==> src/rtl/adder_mc_pkg.sv <==
// Shared definitions for the multi-cycle adder family: FSM state encodings and
// a constant-evaluable clog2 used to size slice counters.
package adder_mc_pkg;

    localparam logic [1:0] ST_IDLE = 2'd0;
    localparam logic [1:0] ST_RUN  = 2'd1;
    localparam logic [1:0] ST_DONE = 2'd2;

    function automatic int clog2(input int n);
        int r;
        r = 0;
        for (int i = 0; i < 31; i++) begin
            if ((1 << i) < n) begin
                r = i + 1;
            end
        end
        return r;
    endfunction

endpackage

==> src/rtl/adder_mc_slice.sv <==
// Combinational D-bit adder slice: sum, carry out of the top bit, and signed
// overflow (carry into top bit XOR carry out of top bit).
module adder_slice #(
    parameter int D = 4
) (
    input  logic [D-1:0] a,
    input  logic [D-1:0] b,
    input  logic         ci,
    output logic [D-1:0] s,
    output logic         co,
    output logic         ov
);

    logic [D:0] total;
    logic       carry_into_top;

    always_comb begin
        total          = {1'b0, a} + {1'b0, b} + {{D{1'b0}}, ci};
        s              = total[D-1:0];
        co             = total[D];
        // Sum bit = a ^ b ^ carry_in, so the carry into the top bit falls out directly
        carry_into_top = a[D-1] ^ b[D-1] ^ total[D-1];
        ov             = carry_into_top ^ total[D];
    end

endmodule

==> src/rtl/adder_mc.sv <==
// Multi-cycle W-bit adder/subtractor: one D-bit slice per clock, LSB first,
// with a registered carry between slices and a Start/Busy/Done handshake.
module adder_mc
    import adder_mc_pkg::*;
#(
    parameter int W = 16,
    parameter int D = 4
) (
    input  logic         Clk,
    input  logic         Rst,
    input  logic         Start,
    input  logic [W-1:0] A,
    input  logic [W-1:0] B,
    input  logic         Ci,
    input  logic         Sub,
    output logic         Busy,
    output logic         Done,
    output logic [W-1:0] S,
    output logic         Co,
    output logic         Ov
);

    localparam int N  = W / D;
    localparam int CW = (clog2(N) < 1) ? 1 : clog2(N);
    localparam logic [CW-1:0] CNT_LAST = CW'(N - 1);

    logic [1:0]    state_reg;
    logic [CW-1:0] cnt_reg;
    logic [W-1:0]  a_reg;
    logic [W-1:0]  b_reg;
    logic          carry_reg;
    logic [W-1:0]  sum_reg;
    logic [W-1:0]  s_reg;
    logic          co_reg;
    logic          ov_reg;

    logic [D-1:0]  a_slices [N];
    logic [D-1:0]  b_slices [N];
    logic [D-1:0]  a_cur;
    logic [D-1:0]  b_cur;
    logic [D-1:0]  slice_s;
    logic          slice_co;
    logic          slice_ov;
    logic [W-1:0]  sum_next;

    // The working sum with slice cnt replaced by the current slice result
    generate
        for (genvar gi = 0; gi < N; gi++) begin : g_slice
            assign a_slices[gi]          = a_reg[gi*D +: D];
            assign b_slices[gi]          = b_reg[gi*D +: D];
            assign sum_next[gi*D +: D]   = (cnt_reg == CW'(gi)) ? slice_s : sum_reg[gi*D +: D];
        end
    endgenerate

    always_comb begin
        a_cur = '0;
        b_cur = '0;
        for (int i = 0; i < N; i++) begin
            if (cnt_reg == CW'(i)) begin
                a_cur = a_slices[i];
                b_cur = b_slices[i];
            end
        end
    end

    adder_slice #(.D(D)) u_slice (
        .a  (a_cur),
        .b  (b_cur),
        .ci (carry_reg),
        .s  (slice_s),
        .co (slice_co),
        .ov (slice_ov)
    );

    always_ff @(posedge Clk) begin
        if (Rst) begin
            state_reg <= ST_IDLE;
            cnt_reg   <= '0;
            a_reg     <= '0;
            b_reg     <= '0;
            carry_reg <= 1'b0;
            sum_reg   <= '0;
            s_reg     <= '0;
            co_reg    <= 1'b0;
            ov_reg    <= 1'b0;
        end else begin
            case (state_reg)
                ST_RUN: begin
                    sum_reg   <= sum_next;
                    carry_reg <= slice_co;
                    if (cnt_reg == CNT_LAST) begin
                        s_reg     <= sum_next;
                        co_reg    <= slice_co;
                        ov_reg    <= slice_ov;
                        state_reg <= ST_DONE;
                    end else begin
                        cnt_reg <= cnt_reg + 1'b1;
                    end
                end
                default: begin
                    // IDLE and DONE both accept a new operation
                    if (Start) begin
                        a_reg     <= A;
                        b_reg     <= Sub ? ~B : B;
                        carry_reg <= Sub | Ci;
                        cnt_reg   <= '0;
                        state_reg <= ST_RUN;
                    end else begin
                        state_reg <= ST_IDLE;
                    end
                end
            endcase
        end
    end

    assign Busy = (state_reg == ST_RUN);
    assign Done = (state_reg == ST_DONE);
    assign S    = s_reg;
    assign Co   = co_reg;
    assign Ov   = ov_reg;

endmodule
==> config.mk <==
export PLATFORM = ihp-sg13g2
export DESIGN_NAME = adder_mc
export DESIGN_NICKNAME = d
export VERILOG_FILES = /design/src/rtl/adder_mc_pkg.sv /design/src/rtl/adder_mc_slice.sv /design/src/rtl/adder_mc.sv
export SDC_FILE = /design/constraint.sdc
export NUM_CORES = 1
export LEC_CHECK = 0
export BUFFER_PORTS_ARGS = -buffer_cell sg13g2_buf_2
export CORE_MARGIN = 17
export CORE_UTILIZATION = 56
export CTS_BUF_LIST = sg13g2_buf_16
export DETAILED_ROUTE_END_ITERATION = 10
export PLACE_DENSITY = 0.9
export SLEW_MARGIN = 20
export SYNTH_ARGS = -nofsm -noshare
export SYNTH_HDL_FRONTEND = slang
export SYNTH_SLANG_ARGS = --single-unit
==> constraint.sdc <==
create_clock -name Clk -period 1.9 [get_ports Clk]
set_input_delay 0.475 -clock Clk [delete_from_list [all_inputs] [get_ports Clk]]
set_output_delay 0.475 -clock Clk [all_outputs]
set_load 0.02 [all_outputs]
==> impl_metrics.env, run 1 <==
export IMPL_rrSetupSlack_ps=250
export IMPL_syn2layout_area_growth_pct=28.9
export IMPL_antenna_found_initial=0
export IMPL_drt_first_pass_iters=4
export IMPL_setup_tns_final_ps=0
export IMPL_nFillCells=462
export IMPL_hold_viol=0
export IMPL_wl_um=11400
export IMPL_setup_violations_final=0
export IMPL_endpoint_kind="register"
export IMPL_nWellTaps=0
export IMPL_syn_area_mm2=0.00614
export IMPL_drive_above_1_share_pct=14.8
export IMPL_max_cap_viol_count=0
export IMPL_p_switching_uw=680
export IMPL_fin_ws_ps=253
export IMPL_ys_warn_count=1
export IMPL_worst_slew_pin_slew_ps=516
export IMPL_crit_type="register to register"
export IMPL_worstHoldEndpoint="S[6]"
export IMPL_ant_nets=0
export IMPL_synth_seq_area_share_pct=53.4
export IMPL_portBuffers=56
export IMPL_die_width_um=139
export IMPL_drc=0
export IMPL_finClkSkew_ps=6.31
export IMPL_wl_per_cell_um=22.2
export IMPL_hold_depth=2
export IMPL_grt_pass1_vias=2886
export IMPL_combPwrFrac_pct=6.6
export IMPL_sw_frac_of_total_pct=16.6
export IMPL_min_period_ps=1650
export IMPL_insertion_delay_ps=210
export IMPL_r2r_end="S[15]"
export IMPL_hold_start="S[6]"
export IMPL_synth_area_per_cell_um2=17.1
export IMPL_crit_fanout=8
export IMPL_std_cell_rows=27
export IMPL_slew_headroom_pct=79.4
export IMPL_reg2reg_depth=7
export IMPL_ir_worst_vdd_mv=9.22
export IMPL_synth_seq_cells=67
export IMPL_dieArea_mm2=0.0192
export IMPL_ys_flop_type="dfrbpq_1"
export IMPL_worstHoldPathType="register to register"
export IMPL_gp_congestion=0.517
export IMPL_drv_fanout=1
export IMPL_pwr_share_seq_pct=49.3
export IMPL_intPower_uw=3410
export IMPL_whs_ps=294
export IMPL_ctsHoldBuffers=0
export IMPL_violations="fanout limit"
export IMPL_viasPerCell=5.52
export IMPL_io_pins=57
export IMPL_vias=2845
export IMPL_drv_slew=0
export IMPL_powerDensity_mw_per_mm2=516
export IMPL_syn_inst=359
export IMPL_postCtsSetupBuffers=0
export IMPL_post_place_ws_ps=288
export IMPL_crit_arrival_ps=1730
export IMPL_rsz0062_at_grt="no"
export IMPL_postPlaceCellArea_mm2=0.00707
export IMPL_numCtsBuffers=17
export IMPL_status="complete, but fails checks"
export IMPL_leakagePower_uw=0.225
export IMPL_max_freq_mhz=607
export IMPL_period_share_pct=86.7
export IMPL_start_kind="register"
export IMPL_clkSinkCount=67
export IMPL_final_util_pct=74.5
export IMPL_yosys_cell_types_count=27
export IMPL_grt_usage_pct=8.58
export IMPL_path_clk_slew_ps=20
export IMPL_final_area_mm2=0.00792
export IMPL_cts_tree="built"
export IMPL_antennaDiodeCount=0
export IMPL_drt_iter0_drc=160
export IMPL_pwr_share_clk_pct=44.1
export IMPL_r2r_start="cnt_reg[0]"
export IMPL_grt_pass1_wl_um=18400
export IMPL_clock_path_buffers=2
export IMPL_core_mm2=0.0106
export IMPL_grt_overflow=0
export IMPL_dpl_hpwl_um=8390
export IMPL_cts_max_level=4
export IMPL_post_cts_resized=0
export IMPL_grt_max_degree=17
export IMPL_dieHeight_um=139
export IMPL_nNetsFinal=541
export IMPL_start_util_pct=57.8
export IMPL_cts_root_buf="buf_16"
export IMPL_required_ps=1980
[worst max-delay path: stages (launching register included)]
cell	delay, ps
dfrbpq_1	320
buf_4	220
mux4_1	330
xnor2_1	160
nor2_1	70
a221oi_1	140
nand3_1	180
a21oi_1	110
[per-layer routing]
metal / routed length, um / part of all wire (%) / GRT usage, % / vias to the layer above
Metal1: - / - / - / 1497
Metal3: 4480 / 39 / 11.7 / 76
Metal5: 11 / 0.096 / 0 / -
Metal4: 349 / 3.1 / 0.0242 / 2
Metal2: 6590 / 58 / 24.2 / 1270
[power groups by stage]
stage / clock network [uW] / registers (uW) / logic (uW)
6_report: 1800 / 2010 / 270
5_1_grt: 1910 / 2020 / 299
4_1_cts: 1820 / 2010 / 264
3_5_place_dp: 0 / 2030 / 258
3_3_place_gp: 0 / 2020 / 249
2_1_floorplan: 0 / 2010 / 202
[cell families (layout without fill, tap and decap cells)]
logic type	after synthesis	after routing	synth area share (%)
and+or+nand+nor	160	160	20.5
AOI/OAI and AO/OA	68	68	10.4
DFF	67	67	53.4
buffers and inverters	31	121	4.99
xor gates and xnor gates	24	24	5.67
muxes	8	8	4.96
other	1	67	0.118
[synthesized netlist by cell type, types with 6 or more instances]
cell / count / area, um2
nand2_1: 69 / 501
dfrbpq_1: 67 / 3280
a21oi_1: 52 / 472
nor2_1: 48 / 348
buf_1: 20 / 145
nor3_1: 20 / 181
xor2_1: 18 / 261
o21ai_1: 11 / 99.8
mux4_1: 8 / 305
nor2b_1: 7 / 63.5
inv_1: 6 / 32.7
nand3_1: 6 / 54.4
xnor2_1: 6 / 87.1
[cell usage in the layout (no fill, tap or decap), types with 6 or more instances in the layout]
cell / Yosys / layout
xor2_1: 18 / 18
nor2b_1: 7 / 7
nand3_1: 6 / 6
dfrbpq_1: 67 / 67
nor2_1: 48 / 48
a21oi_1: 52 / 52
tiehi: 1 / 67
xnor2_1: 6 / 6
o21ai_1: 11 / 11
inv_1: 6 / 19
buf_1: 20 / 28
nand2_1: 69 / 69
buf_2: 1 / 56
mux4_1: 8 / 8
nor3_1: 20 / 20
buf_16: 2 / 17
[worst max-delay path by stage]
stage | startpoint | end | slack (ps) | cells after the start
6_report | cnt_reg[0] | S[15] | 250 | 7
5_1_grt | cnt_reg[0] | S[15] | 80 | 7
4_1_cts | cnt_reg[0] | S[15] | 260 | 7
3_5_place_dp | cnt_reg[0] | sum_reg[3] | 290 | 7
3_3_place_gp | cnt_reg[0] | S[15] | 380 | 7
2_1_floorplan | cnt_reg[0] | S[15] | 590 | 8
[final cells by class]
class                   instances  area (um2)  share of cell area [%]
flip-flops and latches         67        3280                    41.5
multi-input cells             260        2550                    32.2
clock buffers                  17         771                    9.74
repair buffers                 85         726                    9.17
tie cells                      67         486                    6.14
clock inverters                13        70.8                   0.894
inverters                       6        32.7                   0.413
[per-stage QoR]
step	std cells	total power (uW)
floorplan	425	2220
global placement	485	2270
detailed placement	485	2280
CTS	515	4100
global route	515	4220
finish	515	4090
Note: power is estimated with default switching activity, not from simulation.
==> run 2, diff against run 1 <==
--- a/config.mk
+++ b/config.mk
@@ -6,9 +6,7 @@
 export NUM_CORES = 1
 export LEC_CHECK = 0
 export BUFFER_PORTS_ARGS = -buffer_cell sg13g2_buf_2
-export CORE_MARGIN = 17
 export CORE_UTILIZATION = 56
-export CTS_BUF_LIST = sg13g2_buf_16
 export DETAILED_ROUTE_END_ITERATION = 10
 export PLACE_DENSITY = 0.9
 export SLEW_MARGIN = 20
==> run 2 against run 1 <==
Flip-flop and latch count did not move. Largest cell class unchanged. Power fell by 19%. Sequential share of layout area rose by 2.1 points. The flow still finishes with violations (fanout limit). Highest routed layer is now Metal4. Sequential power barely moved. Final area fell by 4.8%. Fmax fell by 0.39%. Worst setup slack got worse by 6.5 ps. Via count fell by 2.1%. Core utilization fell by 3.6 points. Die area rose by 1.4%. Critical endpoint unchanged. Register-to-register slack barely moved.
==> impl_metrics.env, run 2 (same netlist as run 1, synthesis figures left out) <==
export IMPL_syn2layout_area_growth_pct=22.7
export IMPL_max_stage_delay_ps=330
export IMPL_std_cell_rows=27
export IMPL_worstHoldPathType="register to register"
export IMPL_postCtsSetupBuffers=0
export IMPL_viasPerCell=5.41
export IMPL_dpl_hpwl_um=8590
export IMPL_gp_congestion=0.512
export IMPL_crit_chain="buf_4 > mux4_1 > xnor2_1 > nor2_1 > a221oi_1 > nand3_1 > a21oi_1"
export IMPL_violations="fanout limit"
export IMPL_metal4_usage_pct=0.192
export IMPL_required_ps=2110
export IMPL_gr_usage_metal3_pct=11.3
export IMPL_period_share_pct=87.0
export IMPL_wl_um=10900
export IMPL_grt_max_degree=17
export IMPL_numCtsBuffers=17
export IMPL_insertion_delay_ps=340
export IMPL_setup_violations_final=0
export IMPL_crit_arrival_ps=1860
export IMPL_clock_path_buffers=2
export IMPL_crit_fanout=8
export IMPL_drt_iter0_drc=138
export IMPL_grt_pass1_wl_um=17500
export IMPL_path_delay_family="multiplexers"
export IMPL_r2r_end="S[15]"
export IMPL_grt_usage_pct=8.00
export IMPL_drive_above_1_share_pct=15.0
export IMPL_hold_viol=0
export IMPL_drc=0
export IMPL_post_cts_resized=0
export IMPL_ant_nets=0
export IMPL_nNetsFinal=541
export IMPL_nFillCells=488
export IMPL_fin_ws_ps=247
export IMPL_status="complete, but fails checks"
export IMPL_multi_input_area_mm2=0.00255
export IMPL_vias=2785
export IMPL_grt_overflow=0
export IMPL_wl_per_cell_um=21.1
export IMPL_antennaDiodeCount=0
export IMPL_max_cap_viol_count=0
export IMPL_path_buf_inv=1
export IMPL_leakagePower_uw=0.235
export IMPL_start_kind="register"
export IMPL_antenna_found_initial=0
export IMPL_start_util_pct=57.8
export IMPL_setup_tns_final_ps=0
export IMPL_worstHoldEndpoint="S[0]"
export IMPL_rrSetupSlack_ps=250
export IMPL_grt_pass1_vias=2799
export IMPL_portBuffers=56
export IMPL_slew_headroom_pct=77.0
export IMPL_final_cell_mix="69 x nand2_1, 67 x dfrbpq_1, 67 x tiehi, 57 x buf_2, 52 x a21oi_1"
export IMPL_final_util_pct=70.9
export IMPL_ctsHoldBuffers=0
export IMPL_crit_type="register to register"
export IMPL_clkSinkCount=67
export IMPL_reg2reg_depth=7
export IMPL_hold_depth=2
export IMPL_die_width_um=140
export IMPL_io_pins=57
export IMPL_cts_root_buf="buf_4"
export IMPL_dieHeight_um=140
export IMPL_worst_slew_pin_slew_ps=578
export IMPL_finClkSkew_ps=5.44
export IMPL_use_metal2_pct=21.9
export IMPL_path_clk_slew_ps=30
export IMPL_ir_worst_vdd_mv=5.63
export IMPL_max_freq_mhz=605
export IMPL_rsz0062_at_grt="no"
export IMPL_slowest_stage="mux4_1"
export IMPL_core_mm2=0.0106
export IMPL_dieArea_mm2=0.0195
export IMPL_powerDensity_mw_per_mm2=441
export IMPL_min_period_ps=1650
export IMPL_nWellTaps=0
export IMPL_post_place_ws_ps=302
export IMPL_cts_max_level=4
export IMPL_drv_fanout=1
export IMPL_drv_slew=0
export IMPL_r2r_start="cnt_reg[0]"
export IMPL_drt_first_pass_iters=4
export IMPL_seqCellArea_mm2=0.00328
export IMPL_busiest_layer="Metal2"
export IMPL_hold_start="sum_reg[0]"
export IMPL_layout_commonest_cell="nand2_1"
export IMPL_cts_tree="built"
export IMPL_endpoint_kind="register"
==> run 2: changes by cell type in the layout (fill, tap and decap cells not counted) <==
| cell | before | now |
|---|---|---|
| buf_16 | 17 | 0 |
| buf_8 | 0 | 16 |
| buf_1 | 28 | 27 |
| buf_2 | 56 | 57 |
| buf_4 | 1 | 2 |
==> run 2: worst max path at each step <==
stage | slack [ps] | cells past startpoint | start | endpoint
final | 250 | 7 | cnt_reg[0] | S[15]
after global routing | 130 | 7 | cnt_reg[0] | S[15]
after CTS | 260 | 7 | cnt_reg[0] | S[15]
after detailed placement | 300 | 7 | cnt_reg[0] | S[15]
after global placement | 380 | 7 | cnt_reg[0] | S[15]
after floorplan | 590 | 8 | cnt_reg[0] | S[15]
==> run 2: stage by stage <==
stage	hold WS [ps]	cells	total power, uW	cell area [um2]
detailed placement	288	485	2290	7080
global placement	281	485	2270	7080
global route	273	515	3440	7540
finish	292	515	3330	7540
floorplan	271	425	2220	6620
CTS	294	515	3340	7540
==> run 2: area by class of cell <==
type                    count  share of cell area (%)
clock buffers              17                    5.20
clock inverters            13                   0.939
inverters                   6                   0.433
multi-input cells         260                    33.8
flip-flops and latches     67                    43.5
tie cells                  67                    6.45
repair buffers             85                    9.65
==> run 2: layer usage <==
| layer | share of wire (%) | routed length (um) | up-vias |
|---|---|---|---|
| Metal2 | 57 | 6230 | 1216 |
| Metal5 | 0 | 0 | - |
| Metal1 | - | - | 1496 |
| Metal4 | 2.9 | 315 | 0 |
| Metal3 | 40 | 4310 | 73 |
==> run 2: where the power goes <==
group | internal (uW) | switching (uW)
combinational | 114 | 154
clock | 654 | 399
sequential | 1980 | 25.3
==> run 2: worst min-delay path: stages, from the launching register on <==
cell,delay [ps]
dfrbpq_1,170
nand2_1,30
a21oi_1,50
==> run 3, diff against run 2 <==
--- a/config.mk
+++ b/config.mk
@@ -9,6 +9,7 @@
 export CORE_UTILIZATION = 56
 export DETAILED_ROUTE_END_ITERATION = 10
 export PLACE_DENSITY = 0.9
+export RECOVER_POWER = 50
 export SLEW_MARGIN = 20
 export SYNTH_ARGS = -nofsm -noshare
 export SYNTH_HDL_FRONTEND = slang
==> run 3 against run 2 <==
The flow still finishes with violations (fanout limit). Register-to-register slack is essentially flat. Final cell count stayed put. Power down 0.12%. Clock-buffer cell count did not move. Wire length barely moved. Critical path type unchanged. Largest cell class unchanged.
==> impl_metrics.env, run 3 (same netlist as run 1, synthesis figures left out) <==
export IMPL_worst_slew_pin_slew_ps=570
export IMPL_syn2layout_area_growth_pct=22.2
export IMPL_cts_root_buf="buf_4"
export IMPL_wl_um=10900
export IMPL_leakagePower_uw=0.235
export IMPL_drive_above_1_share_pct=11.5
export IMPL_io_pins=57
export IMPL_hold_viol=0
export IMPL_drv_slew=0
export IMPL_wl_per_cell_um=21.1
export IMPL_dpl_hpwl_um=8590
export IMPL_crit_type="register to register"
export IMPL_vias=2783
export IMPL_grt_usage_pct=8.00
export IMPL_start_kind="register"
export IMPL_numCtsBuffers=17
export IMPL_sw_frac_of_total_pct=17.3
export IMPL_max_freq_mhz=605
export IMPL_die_width_um=140
export IMPL_grt_max_degree=17
export IMPL_final_util_pct=70.6
export IMPL_grt_pass1_wl_um=17500
export IMPL_clock_path_buffers=2
export IMPL_intPower_uw=2750
export IMPL_crit_fanout=8
export IMPL_dieArea_mm2=0.0195
export IMPL_start_util_pct=57.8
export IMPL_slew_headroom_pct=77.3
export IMPL_insertion_delay_ps=330
export IMPL_max_cap_viol_count=0
export IMPL_cts_max_level=4
export IMPL_drv_fanout=1
export IMPL_violations="fanout limit"
export IMPL_gp_congestion=0.512
export IMPL_ant_nets=0
export IMPL_portBuffers=56
export IMPL_drc=0
export IMPL_post_cts_resized=0
export IMPL_layout_commonest_cell="nand2_1"
export IMPL_setup_tns_final_ps=0
export IMPL_drt_first_pass_iters=4
export IMPL_pwr_share_clk_pct=31.6
export IMPL_path_clk_slew_ps=30
export IMPL_ir_worst_vdd_mv=5.59
export IMPL_setup_violations_final=0
export IMPL_ctsHoldBuffers=0
export IMPL_powerDensity_mw_per_mm2=443
export IMPL_dieHeight_um=140
export IMPL_combPwrFrac_pct=8.0
export IMPL_worstHoldPathType="register to register"
export IMPL_nFillCells=494
export IMPL_antennaDiodeCount=0
export IMPL_core_mm2=0.0106
export IMPL_crit_arrival_ps=1860
export IMPL_status="complete, but fails checks"
export IMPL_cts_tree="built"
export IMPL_endpoint_kind="register"
export IMPL_p_total_uw=3320
export IMPL_min_period_ps=1650
export IMPL_rsz0062_at_grt="no"
export IMPL_nWellTaps=0
export IMPL_viasPerCell=5.40
export IMPL_clkSinkCount=67
export IMPL_nNetsFinal=541
export IMPL_grt_overflow=0
export IMPL_antenna_found_initial=0
export IMPL_pwr_share_seq_pct=60.4
export IMPL_std_cell_rows=27
export IMPL_drt_iter0_drc=159
export IMPL_postCtsSetupBuffers=0
export IMPL_dpl_cell_count=485
export IMPL_final_cell_mix="69 x nand2_1, 67 x dfrbpq_1, 67 x tiehi, 52 x a21oi_1, 48 x nor2_1"
export IMPL_grt_pass1_vias=2799
export IMPL_period_share_pct=87.0
export IMPL_fin_cells=515
export IMPL_finClkSkew_ps=4.60
export IMPL_p_switching_uw=573
export IMPL_required_ps=2110
run 3: cell types whose count changed in the layout (fill, tap and decap cells not counted):
cell	previous run	this run
buf_1	27	45
buf_2	57	39
run 3: power by group through the flow:
| stage | clock network [uW] | logic, uW | registers [uW] |
|---|---|---|---|
| 2_1_floorplan | 0 | 202 | 2010 |
| 4_1_cts | 1070 | 263 | 2010 |
| 5_1_grt | 1140 | 296 | 2010 |
| 6_report | 1050 | 267 | 2010 |
| 3_3_place_gp | 0 | 250 | 2020 |
| 3_5_place_dp | 0 | 260 | 2030 |
run 3: layer usage:
metal,global-route usage [%],vias to the layer above,wire [um]
Metal1,-,1497,-
Metal2,21.9,1214,6180
Metal3,11.3,72,4320
Metal4,0.192,0,352
Metal5,0,-,0
run 3: critical path: stages, from the launching register on:
cell,delay (ps)
dfrbpq_1,320
buf_4,220
mux4_1,330
xnor2_1,180
nor2_1,70
a221oi_1,130
nand3_1,180
a21oi_1,100
run 3: area by class of cell:
| class | count | area, um2 | share of cell area [%] |
|---|---|---|---|
| Inverter | 6 | 32.7 | 0.435 |
| Clock buffer | 17 | 392 | 5.22 |
| Clock inverter | 13 | 70.8 | 0.943 |
| Timing Repair Buffer | 85 | 695 | 9.26 |
| Multi-Input combinational cell | 260 | 2550 | 33.9 |
| Tie cell | 67 | 486 | 6.48 |
| Sequential cell | 67 | 3280 | 43.7 |
run 3: final timing paths:
| check | from | end | slack, ps | depth (start not counted) |
|---|---|---|---|---|
| worst max register to register | cnt_reg[0] | S[15] | 250 | 7 |
| worst min register to register | sum_reg[0] | S[0] | 290 | 2 |
| worst max-delay path | cnt_reg[0] | S[15] | 250 | 7 |
| worst min-delay path | sum_reg[0] | S[0] | 290 | 2 |
run 3: through the flow:
step / cell area (um2) / hold slack, ps / worst slack (ps)
finish: 7510 / 293 / 247
global route: 7510 / 273 / 125
CTS: 7540 / 294 / 262
detailed placement: 7080 / 288 / 302
global placement: 7080 / 281 / 377
floorplan: 6620 / 271 / 588
